--- src/rtl/pep_ks_common_param_pkg.sv ---
// Shared key-switch parameters plus the buffered block layout used by the LWE output stage.
package pep_ks_common_param_pkg;

  localparam int MOD_KSK_W       = 16;
  localparam int PID_W           = 5;
  localparam int LBX             = 3;
  localparam int LWE_K_P1        = 5;
  localparam int KS_BLOCK_COL_NB = (LWE_K_P1 + LBX - 1) / LBX;
  localparam int KS_BLOCK_COL_W  = (KS_BLOCK_COL_NB > 1) ? $clog2(KS_BLOCK_COL_NB) : 1;
  localparam int KS_COL_W        = (KS_BLOCK_COL_NB * LBX > 1) ? $clog2(KS_BLOCK_COL_NB * LBX) : 1;
  localparam int KS_X_W          = (LBX > 1) ? $clog2(LBX) : 1;
  localparam int OUT_FIFO_DEPTH  = 4;

  // The final column block only carries the columns that remain after the full blocks.
  localparam int KS_LAST_BLK_COL_NB = LWE_K_P1 - (KS_BLOCK_COL_NB - 1) * LBX;

  typedef struct packed {
    logic [LBX-1:0][MOD_KSK_W-1:0] data;
    logic [PID_W-1:0]              pid;
    logic [KS_BLOCK_COL_W-1:0]     col_blk;
  } lwe_blk_t;

  typedef enum logic {
    SER_IDLE = 1'b0,
    SER_RUN  = 1'b1
  } ser_state_e;

  function automatic logic [KS_X_W-1:0] blk_last_x(input logic [KS_BLOCK_COL_W-1:0] col);
    return (int'(col) == KS_BLOCK_COL_NB - 1) ? KS_X_W'(KS_LAST_BLK_COL_NB - 1)
                                               : KS_X_W'(LBX - 1);
  endfunction

  function automatic logic [KS_COL_W-1:0] blk_base_idx(input logic [KS_BLOCK_COL_W-1:0] col);
    return KS_COL_W'(int'(col) * LBX);
  endfunction

endpackage

--- src/rtl/pep_ks_out_fifo.sv ---
// Generic DEPTH x WIDTH FIFO with registered write-ready; pointers wrap at any DEPTH.
module pep_ks_out_fifo #(
  parameter int WIDTH = 8,
  parameter int DEPTH = 4
) (
  input  logic             clk,
  input  logic             s_rst,
  input  logic             wr_en,
  input  logic [WIDTH-1:0] wr_data,
  output logic             wr_rdy,
  input  logic             rd_en,
  output logic [WIDTH-1:0] rd_data,
  output logic             full,
  output logic             empty
);

  localparam int PTR_W = (DEPTH > 1) ? $clog2(DEPTH) : 1;
  localparam int CNT_W = $clog2(DEPTH + 1);

  logic [WIDTH-1:0] mem [DEPTH];
  logic [PTR_W-1:0] wr_ptr;
  logic [PTR_W-1:0] rd_ptr;
  logic [CNT_W-1:0] cnt;
  logic [CNT_W-1:0] cnt_nxt;

  function automatic logic [PTR_W-1:0] ptr_inc(input logic [PTR_W-1:0] p);
    return (p == PTR_W'(DEPTH - 1)) ? '0 : p + 1'b1;
  endfunction

  always_comb begin
    cnt_nxt = cnt;
    if (wr_en && !rd_en)      cnt_nxt = cnt + 1'b1;
    else if (!wr_en && rd_en) cnt_nxt = cnt - 1'b1;
  end

  // wr_rdy is looked ahead from cnt_nxt so it equals !full of the registered count.
  always_ff @(posedge clk) begin
    if (s_rst) begin
      wr_ptr <= '0;
      rd_ptr <= '0;
      cnt    <= '0;
      wr_rdy <= 1'b0;
    end else begin
      if (wr_en) wr_ptr <= ptr_inc(wr_ptr);
      if (rd_en) rd_ptr <= ptr_inc(rd_ptr);
      cnt    <= cnt_nxt;
      wr_rdy <= (cnt_nxt != CNT_W'(DEPTH));
    end
  end

  always_ff @(posedge clk) begin
    if (wr_en) mem[wr_ptr] <= wr_data;
  end

  assign rd_data = mem[rd_ptr];
  assign full    = (cnt == CNT_W'(DEPTH));
  assign empty   = (cnt == '0);

endmodule

--- src/rtl/pep_ks_lwe_out_buf.sv ---
// KS output stage: buffers LBX-wide column blocks and serializes valid coefficients one per cycle.
module pep_ks_lwe_out_buf
  import pep_ks_common_param_pkg::*;
#(
  parameter int DATA_W     = MOD_KSK_W,
  parameter int FIFO_DEPTH = OUT_FIFO_DEPTH
) (
  input  logic                      clk,
  input  logic                      s_rst,
  input  logic                      in_vld,
  output logic                      in_rdy,
  input  logic [LBX*DATA_W-1:0]     in_data,
  input  logic [PID_W-1:0]          in_pid,
  input  logic [KS_BLOCK_COL_W-1:0] in_col_blk,
  output logic                      out_vld,
  input  logic                      out_rdy,
  output logic [DATA_W-1:0]         out_data,
  output logic [PID_W-1:0]          out_pid,
  output logic [KS_COL_W-1:0]       out_idx,
  output logic                      out_last,
  output logic                      fifo_empty
);

  localparam int BLK_W = $bits(lwe_blk_t);
  localparam logic [KS_COL_W-1:0] LAST_IDX = KS_COL_W'(LWE_K_P1 - 1);

  lwe_blk_t         blk_in;
  lwe_blk_t         head;
  logic [BLK_W-1:0] fifo_rd;
  logic             push;
  logic             pop;
  logic             fifo_full;
  logic             fifo_empty_w;

  assign blk_in.data    = in_data;
  assign blk_in.pid     = in_pid;
  assign blk_in.col_blk = in_col_blk;
  assign push           = in_vld && in_rdy;
  assign head           = fifo_rd;

  pep_ks_out_fifo #(
    .WIDTH (BLK_W),
    .DEPTH (FIFO_DEPTH)
  ) u_fifo (
    .clk     (clk),
    .s_rst   (s_rst),
    .wr_en   (push),
    .wr_data (blk_in),
    .wr_rdy  (in_rdy),
    .rd_en   (pop),
    .rd_data (fifo_rd),
    .full    (fifo_full),
    .empty   (fifo_empty_w)
  );

  ser_state_e                state_q;
  ser_state_e                state_nxt;
  logic                      load;
  logic                      adv;
  logic                      x_last;
  logic [LBX*DATA_W-1:0]     sh_p1;
  logic [PID_W-1:0]          pid_p1;
  logic [KS_COL_W-1:0]       idx_p1;
  logic [KS_COL_W-1:0]       idx_inc;
  logic                      last_p1;
  logic [KS_X_W-1:0]         x_p1;
  logic [KS_X_W-1:0]         lastx_p1;

  assign x_last  = (x_p1 == lastx_p1);
  assign idx_inc = idx_p1 + 1'b1;

  always_ff @(posedge clk) begin
    if (s_rst) state_q <= SER_IDLE;
    else       state_q <= state_nxt;
  end

  always_comb begin
    state_nxt = state_q;
    case (state_q)
      SER_IDLE: if (!fifo_empty_w) state_nxt = SER_RUN;
      SER_RUN:  if (out_rdy && x_last && fifo_empty_w) state_nxt = SER_IDLE;
      default:  state_nxt = SER_IDLE;
    endcase
  end

  // On the last column of a block the next head is loaded in the same cycle: no bubble.
  always_comb begin
    load = 1'b0;
    adv  = 1'b0;
    case (state_q)
      SER_IDLE: load = !fifo_empty_w;
      SER_RUN: begin
        if (out_rdy) begin
          if (x_last) load = !fifo_empty_w;
          else        adv  = 1'b1;
        end
      end
      default: ;
    endcase
  end

  assign pop = load;

  // Output stage: shift register presents column x in its low DATA_W bits.
  always_ff @(posedge clk) begin
    if (s_rst) begin
      sh_p1    <= '0;
      pid_p1   <= '0;
      idx_p1   <= '0;
      last_p1  <= 1'b0;
      x_p1     <= '0;
      lastx_p1 <= '0;
    end else if (load) begin
      sh_p1    <= head.data;
      pid_p1   <= head.pid;
      idx_p1   <= blk_base_idx(head.col_blk);
      last_p1  <= (blk_base_idx(head.col_blk) == LAST_IDX);
      x_p1     <= '0;
      lastx_p1 <= blk_last_x(head.col_blk);
    end else if (adv) begin
      sh_p1    <= sh_p1 >> DATA_W;
      idx_p1   <= idx_inc;
      last_p1  <= (idx_inc == LAST_IDX);
      x_p1     <= x_p1 + 1'b1;
    end
  end

  assign out_vld    = (state_q == SER_RUN);
  assign out_data   = sh_p1[DATA_W-1:0];
  assign out_pid    = pid_p1;
  assign out_idx    = idx_p1;
  assign out_last   = last_p1;
  assign fifo_empty = fifo_empty_w && (state_q == SER_IDLE);

  col_blk_legal_a: assert property (@(posedge clk) disable iff (s_rst)
    push |-> (int'(in_col_blk) < KS_BLOCK_COL_NB))
    else $error("in_col_blk out of range: %0d", in_col_blk);

  no_overflow_a: assert property (@(posedge clk) disable iff (s_rst) !(push && fifo_full))
    else $error("push into full output FIFO");

endmodule

--- config.mk ---
export PLATFORM = asap7
export DESIGN_NAME = pep_ks_lwe_out_buf
export DESIGN_NICKNAME = d
export VERILOG_FILES = /design/src/rtl/pep_ks_common_param_pkg.sv /design/src/rtl/pep_ks_out_fifo.sv /design/src/rtl/pep_ks_lwe_out_buf.sv
export SDC_FILE = /design/constraint.sdc
export NUM_CORES = 1
export LEC_CHECK = 0
export BUFFER_PORTS_ARGS = -buffer_cell BUFx3_ASAP7_75t_R
export CAP_MARGIN = 10
export CORE_UTILIZATION = 61
export CORNER = WC
export DETAILED_ROUTE_END_ITERATION = 8
export PLACE_DENSITY = 0.82
export SYNTH_ARGS = -nofsm -noshare
export SYNTH_HDL_FRONTEND = slang
export SYNTH_SLANG_ARGS = --single-unit
--- constraint.sdc ---
# times in ps, capacitances in fF
create_clock -name clk -period 451 [get_ports clk]
set_clock_uncertainty 5 [all_clocks]
set_input_delay 90.2 -clock clk [delete_from_list [all_inputs] [get_ports clk]]
set_output_delay 90.2 -clock clk [all_outputs]
set_load 0.5 [all_outputs]
* Word-level counts from Yosys, hierarchy flattened
Memories as Yosys holds them, arrays and structs flattened. A register that Yosys moved wholly into a read port is not among the register bits. Cells that the tools add are included.
Storage, ports and cells: register bits after elaboration 70, bits in writable memories 216, bits of input ports 58, output and inout port bits 28, word-level logic and storage cells 62, memories 1
Memories:
- u_fifo.mem | words 4, bits a word 54, rd ports 1, clocked after memory_dff 1, wr ports 1, RTL line pep_ks_out_fifo.sv:20 | logic [WIDTH-1:0] mem [DEPTH];
Operators by class: add/subtract/negate cells 6, multiply operators 1, equal/unequal tests 6, mux-type cells 24, bitwise logic cells 1, reduce and logical (&&, ||, !) cells 12
Operators with widths (count):
- $mux 48 | 2
- $mux 3 | 4
- $mux 1 | 11
- $mux 2 | 5
- $add 2x1->2 const B | 3
- $add 3x1->3 const B | 2
- $eq 3x3->1 const B | 2
- $logic_and 1x1->1 | 6
- $eq 2x2->1 const B | 2
- $pmux 1 s2 | 2
- $logic_not 1->1 | 3
- $logic_not 3->1 | 1
- $mul 1x2->3 const B | 1
- $ne 3x3->1 const B | 1
- $sub 3x1->3 const B | 1
- $eq 2x2->1 | 1
- $reduce_bool 2->1 | 1
- $reduce_or 2->1 | 1
- $not 1->1 | 1

* Longest topological paths before layout
Gate-level depths: netlist of run 1.
depth in word-level cells 9, depth in mapped cells 8, gate-level depth less buffers 5

* Hierarchy
A second synthesis of run 1 with hierarchy kept.
Unflattened totals: cell total of the unflattened synthesis 1565, area, all modules 201.073 um^2
By module, submodules not included:
- pep_ks_out_fifo | times used 1, cells each 1165, area each 152.973 um^2, seq. area each 65.902 um^2
- pep_ks_lwe_out_buf | times used 1, cells each 400, area each 48.099 um^2, seq. area each 18.079 um^2

* Least setup slack after synthesis of run 1
OpenSTA, ideal clock, no wires.
path kind flip-flop to flip-flop, from reg x_p1[0], to reg sh_p1[26], library setup time 27.8 ps, arrival time 377.9 ps, data required time 418.2 ps, setup slack 40.4 ps, cell stages (with the launch flop) 8, path buffers 2, period minus slack after synthesis 410.6 ps, path through DFFHQNx1 XNOR2x1 AO31x2 BUFx6f AND2x6 BUFx12f AO221x1 AND2x4
On the way: cells in the longest elaborated chain, start to end 5, elaborated cells between the ends (all ways) 9, those cells by class 1 x eq/ne; 7 x mux; 1 x reduce/logical
RTL lines:
- start: declaration | RTL line pep_ks_lwe_out_buf.sv:66 | logic [KS_X_W-1:0] x_p1;
- start signal: assignment | RTL line pep_ks_lwe_out_buf.sv:124 | x_p1 <= x_p1 + 1'b1;
- $eq 2x2->1 (*) | RTL line pep_ks_lwe_out_buf.sv:69 | assign x_last = (x_p1 == lastx_p1);
- $mux 1 | RTL line pep_ks_lwe_out_buf.sv:94 | if (x_last) load = !fifo_empty_w;
- $mux 1 | RTL line pep_ks_lwe_out_buf.sv:93 | if (out_rdy) begin
- $pmux 1 s2 or $mux 1 (tied branches) | RTL line pep_ks_lwe_out_buf.sv:90 | case (state_q)
- $mux 48 or $reduce_bool 2->1 (tied branches)
- end signal: assignment | RTL line pep_ks_lwe_out_buf.sv:114 | sh_p1 <= head.data;
- end signal: assignment | RTL line pep_ks_lwe_out_buf.sv:121 | sh_p1 <= sh_p1 >> DATA_W;
- end: declaration | RTL line pep_ks_lwe_out_buf.sv:61 | logic [LBX*DATA_W-1:0] sh_p1;
Every way passes the cells marked *; elsewhere a longest branch is shown, timed or not. A chain may end at the register's enable or synchronous reset.

* Final worst setup path of run 1
from reg x_p1[1], to reg sh_p1[22]
Same word-level chain as after synthesis.

==> results of run 1 <==
[where the power goes]
| part | internal (mW) | leakage, nW | total, mW | switching (mW) |
|---|---|---|---|---|
| Combinational | 0.479 | 1540 | 0.856 | 0.375 |
| Clock | 0.276 | 158 | 0.480 | 0.203 |
| Sequential | 0.923 | 877 | 1.05 | 0.122 |
[synth_stat cells]
| cell type | number |
|---|---|
| AND2x2 | 27 |
| AND2x4 | 15 |
| AND2x6 | 1 |
| AND3x1 | 27 |
| AND4x1 | 4 |
| AND4x2 | 1 |
| AO211x2 | 1 |
| AO21x1 | 241 |
| AO221x1 | 16 |
| AO31x2 | 1 |
| AO32x1 | 4 |
| AOI211x1 | 1 |
| AOI21x1 | 2 |
| BUFx12f | 7 |
| BUFx2 | 68 |
| BUFx3 | 43 |
| BUFx4f | 6 |
| BUFx6f | 7 |
| DFFHQNx1 | 288 |
| INVx1 | 153 |
| INVx2 | 3 |
| INVx4 | 1 |
| NAND2x1 | 104 |
| NAND2x2 | 1 |
| NOR2x1 | 217 |
| OA211x2 | 108 |
| OA21x2 | 68 |
| OA31x2 | 1 |
| OAI21x1 | 24 |
| OR2x2 | 21 |
| OR3x1 | 13 |
| OR3x2 | 1 |
| OR4x1 | 2 |
| OR5x1 | 1 |
| XNOR2x1 | 2 |
| XNOR2x2 | 4 |
| XOR2x1 | 2 |
[sequential cells by signal (all words and copies together), names as in the netlist, named ones only]
register and flops:
lastx_p1 2, out_idx 3, out_last 1, out_pid 5, out_vld 1, sh_p1 48
u_fifo.cnt 3, u_fifo.mem 216, u_fifo.rd_ptr 2, u_fifo.wr_ptr 2, u_fifo.wr_rdy 1, x_p1 2
[how the worst min path moves through the flow]
stage                                              from                             to  slack, ps  cells past startpoint
after floorplan                                   s_rst          out_last$_SDFFE_PP0P_         77                      1
after global placement    u_fifo.rd_ptr[1]$_SDFFE_PP0P_  u_fifo.rd_ptr[1]$_SDFFE_PP0P_         97                      2
after detailed placement        out_idx[2]$_SDFFE_PP0P_        out_idx[2]$_SDFFE_PP0P_         99                      2
after CTS                                         s_rst  u_fifo.wr_ptr[1]$_SDFFE_PP0P_          6                      4
after global routing                        in_data[30]    u_fifo.mem[3][36]$_DFFE_PP_          2                      3
final                                             s_rst  u_fifo.wr_ptr[1]$_SDFFE_PP0P_         10                      4
[kinds of logic (layout without fill, tap and decap cells)]
logic type             Yosys count  in the layout  synth area share, %
buffers and inverters          288            402                10.06
flip-flops                     288            288                43.95
XOR/XNOR                         8              8               0.7019
AO/OA/AOI/OAI                  467            467                24.76
AND/OR/NAND/NOR                435            435                20.53
[worst max-delay path, delay by kind of cell, from the launching register on]
| kind | cells | cell delay [ps] |
|---|---|---|
| buf+inv | 1 | 49 |
| simple gates | 2 | 81 |
| compound gates | 2 | 106 |
| xor+xnor | 1 | 58 |
| flops | 1 | 111 |
[per-stage QoR]
| stage | cell area, um2 | util, % |
|---|---|---|
| final | 207.5 | 66.94 |
| after CTS | 207.4 | 66.94 |
| after floorplan | 191.1 | - |
| after detailed placement | 194.3 | 62.69 |
| after global routing | 207.5 | 66.94 |
| after global placement | 194.3 | 62.69 |
[layout make-up]
| type | instances | area, um2 |
|---|---|---|
| fill | 1582 | 102.4 |
| multi-input combinational | 910 | 87.90 |
| sequential | 288 | 84.02 |
| timing repair buffer | 181 | 15.88 |
| clock buffer | 63 | 8.792 |
| inverter | 157 | 6.998 |
| tap | 130 | 3.791 |
| clock inverter | 1 | 0.07290 |
[metal layers]
metal	part of all wire, %	vias up	track usage [%]
M4	9.6	88	2.214
M3	48	626	21.13
M6	0	0	0
M7	0	-	0
M2	40	6463	25.16
M1	-	5040	-
M5	2.8	0	2.208
[repair_timing]
item	in CTS	in global routing
hold endpoints to repair	220	0
setup buffers	3	0
resized for setup	0	1
cloned	0	0
endpoints found under the setup margin	1	1
hold buffers	56	0
==> reports/qor.yml, run 1 <==
p_per_area_mw_per_mm2: 11480
max_freq_ghz: 2.285
synth-seq-cells: 288
gr-usage-all-layers_pct: 10.43
route.detailed.drc: 0
boundaryPins: 86
synth_area_per_cell_um2: 0.1286
wl_m4_um: 320
first_iter_violations: 358
cp_slowest_cell: "DFFHQNx1"
antennaDiodeCount: 0
cp-startpoint: "x_p1[1]$_SDFFE_PP0P_"
wl_m3_mm: 1.585
yosysSeqAreaShare_pct: 43.95
tightest_slew_ps: 173.0
min_path_type: "input pin to flip-flop"
fin_ws_ps: 13.36
yosys.area.top_type_share_pct: 43.95
drv_cap: 0
synth_cells: 1486
synth.net_count: 1544
finalCritPeriodShare_pct: 97.04
dp_hpwl_mm: 2.141
critPathMaxFanout: 46
wl_mm: 3.327
cp-start-kind: "flip-flop"
syn_to_final_growth_pct: 8.560
r2r_cells: 6
dp_slack_ps: 21.82
fin_setup_tns_ps: 0
wire_per_inst_um: 1.923
min_period_ps: 437.6
ant_nets: 0
endpoint_kind: "flip-flop"
timing.rr.end: "sh_p1[22]$_SDFFE_PP0P_"
cts_inserted_buffers: 36
outcome: "complete, no violations"
firstDrtPassIters: 4
num_rows: 65
yosysWarnings: 1
rrSetupSlack_ps: 13
timing_worst_setup_path_type: "flip-flop to flip-flop"
htreeDepth: 2
final_nets: 1632
finalHoldViolCount: 0
crit_path_max_incr_delay_ps: 111
portBuffers: 85
setup_viol: 0
final_cell_mix: "286 x DFFHQNx1, 241 x AO21x1, 217 x NOR2x1, 151 x INVx1, 108 x OA211x2"
max-vdd-ir-drop_uv: 4891
first_global_vias: 11140
dp_cells: 1607
leakage_nw: 2577
final_common_cell: "DFFHQNx1"
whs_ps: 9.805
finalNonFillerCells: 1730
maxSlewHeadroom_pct: 45.94
vias: 12220
r2r-start: "x_p1[1]$_SDFFE_PP0P_"
clock-sinks: 288
crit_path_end: "sh_p1[22]$_SDFFE_PP0P_"
arrival_ps: 556
clk_pin_slew_ps: 22
drt-m2-wl_mm: 1.329
vias_per_cell: 7.062
start_util_pct: 61.67
chipWidth_um: 19.70
grt_start_max_net_pins: 57
finalPower_mw: 2.382
drive_above_1_share_pct: 31.50
place_congestion: 0.5563
worstPathCellList: "XOR2x1 -> OA211x2 -> BUFx6f -> AND2x2 -> AO221x1 -> AND2x4"
crit_required_ps: 569
die_height_um: 19.70
yosysUniqueCellTypes: 37
core_um2: 309.9
rsz0062_at_grt: "no"
syn-cell-area_um2: 191.1
grt_pass1_wl_mm: 5.358
synth_top_area_cell: "DFFHQNx1"
die_area_um2: 388.1
synth_area_leaders: "DFFHQNx1 44%, AO21x1 11%, NOR2x1 9.9%"
cts_root_buffer: "BUFx4"
worstSkewPairLatency_ps: 134
slew_viol_final: 0
clock_tree.buffer_depth: 3
overflow: 0
cts_tree: "built"
(Power assumes the default switching activity.)
==> run 2: changes to the inputs <==
Settings changed: RECOVER_POWER set to 100.
==> run 2 against run 1 <==
- clock power barely moved
- via count rose by 0.13%
- maximum frequency rose by 0.11%
- combinational power fell by 1%
- critical endpoint is now sh_p1[33]$_SDFFE_PP0P_
==> reports/qor.yml, run 2 (synthesis results as in run 1) <==
hold_path_depth: 4  # unchanged
ant_nets: 0  # unchanged
setup_viol: 0  # unchanged
grt_use_m4_pct: 2.214  # unchanged
clk_pin_slew_ps: 22  # about the same
max_freq_ghz: 2.287  # was 2.285 GHz
min_period_ps: 437.2  # was 437.6 ps
wl_m4_um: 328  # was 320 um
wl_m3_mm: 1.591  # was 1.585 mm
use_m3_pct: 21.13  # unchanged
clock-sinks: 288  # unchanged
largest_reg_flops: 216  # unchanged
chipWidth_um: 19.70  # unchanged
route.detailed.drc: 0  # unchanged
boundaryPins: 86  # unchanged
final_nets: 1632  # unchanged
wl_mm: 3.332  # was 3.327 mm
wire_per_inst_um: 1.926  # was 1.923 um
num_rows: 65  # unchanged
firstDrtPassIters: 4  # unchanged
largest-register: "u_fifo.mem"  # unchanged
cts_root_buffer: "BUFx4"  # unchanged
arrival_ps: 542  # was 556 ps
maxSlewHeadroom_pct: 29.74  # was 45.94%
final_cell_mix: "286 x DFFHQNx1, 241 x AO21x1, 217 x NOR2x1, 152 x INVx1, 112 x BUFx2"  # was 286 x DFFHQNx1, 241 x AO21x1, 217 x NOR2x1, 151 x INVx1, 108 x OA211x2
critPathMaxFanout: 41  # was 46
die_height_um: 19.70  # unchanged
grt_pass1_wl_mm: 5.358  # unchanged
fillers: 1602  # was 1,582
final_common_cell: "DFFHQNx1"  # unchanged
p_per_area_mw_per_mm2: 11480  # about the same
first_iter_violations: 331  # was 358
place_congestion: 0.5563  # unchanged
rsz0062_at_grt: "no"  # unchanged
core_um2: 309.9  # unchanged
gr-usage-all-layers_pct: 10.43  # unchanged
cts_tree: "built"  # unchanged
endpoint_kind: "flip-flop"  # unchanged
first_global_vias: 11140  # unchanged
die_area_um2: 388.1  # unchanged
overflow: 0  # unchanged
max-vdd-ir-drop_uv: 4908  # was 4891 uV
outcome: "complete, no violations"  # unchanged
grt_busiest_layer: "M2"  # unchanged
vias: 12230  # was 12,220
min_path_type: "input pin to flip-flop"  # unchanged
fin_setup_tns_ps: 0  # unchanged
start_util_pct: 61.67  # unchanged
cts_inserted_buffers: 36  # unchanged
dp_hpwl_mm: 2.141  # unchanged
portBuffers: 85  # unchanged
drt-m2-wl_mm: 1.319  # was 1.329 mm
drive_above_1_share_pct: 31.44  # was 31.50%
crit_required_ps: 556  # was 569 ps
antennaDiodeCount: 0  # unchanged
vias_per_cell: 7.071  # was 7.062
grtUsagem2_pct: 25.16  # unchanged
leakage_nw: 2534  # was 2577 nW
fin_util_pct: 66.71  # was 66.94%
syn_to_final_growth_pct: 8.179  # was 8.560%
drv_cap: 0  # unchanged
slew_viol_final: 0  # unchanged
tightest_slew_ps: 224.8  # was 173.0 ps
timing_worst_setup_path_type: "flip-flop to flip-flop"  # unchanged
finalCritPeriodShare_pct: 96.93  # was 97.04%
cp-start-kind: "flip-flop"  # unchanged
r2r_cells: 7  # was 6
htreeDepth: 2  # unchanged
grt_start_max_net_pins: 57  # unchanged
clock_tree.buffer_depth: 3  # unchanged
finalHoldViolCount: 0  # unchanged
worstSkewPairLatency_ps: 134  # about the same
==> run 2: critical path: stages (launching register included) <==
cell,delay (ps)
DFFHQNx1,86
BUFx2,44
INVx2,18
OR3x2,76
NAND2x2,29
BUFx6f,52
AND3x1,55
OA21x2,34
==> run 2: repair_timing <==
action                                 CTS  global route
cloned                                   0             0
setup buffers                            3             0
resized for setup                        0             1
setup endpoints to repair                1             1
hold buffers                            56             0
endpoints found under the hold margin  220             0
==> run 2: path summary, 6_finish.rpt <==
check                                 from                       endpoint  slack, ps
max               u_fifo.cnt[1]$_SDFF_PP0_         sh_p1[33]$_SDFFE_PP0P_         14
min                                  s_rst  u_fifo.wr_ptr[1]$_SDFFE_PP0P_         11
max reg2reg       u_fifo.cnt[1]$_SDFF_PP0_         sh_p1[33]$_SDFFE_PP0P_         14
min reg2reg  u_fifo.rd_ptr[1]$_SDFFE_PP0P_                      flip-flop         93
==> run 2: area by class of cell <==
class,instances,area [um2],area share (%)
Inverter,157,6.984,3.378
Clock inverter,1,0.07290,0.03526
Clock buffer,63,8.792,4.253
Multi-Input combinational cell,910,87.84,42.49
Sequential cell,288,84.02,40.64
Tap cell,130,3.791,1.834
Timing Repair Buffer,181,15.22,7.363
==> run 2: through the flow <==
stage | instance area (um2) | hold slack [ps] | setup slack (ps) | power (mW) | instances
final | 206.7 | 10.82 | 13.83 | 2.373 | 1730
after global routing | 206.7 | 1.907 | 2.871 | 2.450 | 1730
after CTS | 207.4 | 6.366 | 9.173 | 2.383 | 1730
after detailed placement | 194.3 | 99.28 | 21.82 | 1.909 | 1607
after global placement | 194.3 | 97.16 | 29.94 | 1.898 | 1607
after floorplan | 191.1 | 76.52 | 40.38 | 1.856 | 1486
==> run 2: metal layers <==
| metal | share of wire [%] | vias up |
|---|---|---|
| M4 | 9.8 | 86 |
| M1 | - | 5040 |
| M5 | 2.7 | 0 |
| M6 | 0 | 0 |
| M7 | 0 | - |
| M3 | 48 | 623 |
| M2 | 40 | 6484 |
==> run 2: report_power, final <==
group,switching (mW),internal [mW],leakage [nW],total [mW]
clock network,0.203,0.276,158,0.479
logic,0.375,0.471,1500,0.847
registers,0.122,0.923,877,1.05
total,0.700,1.67,2530,2.37
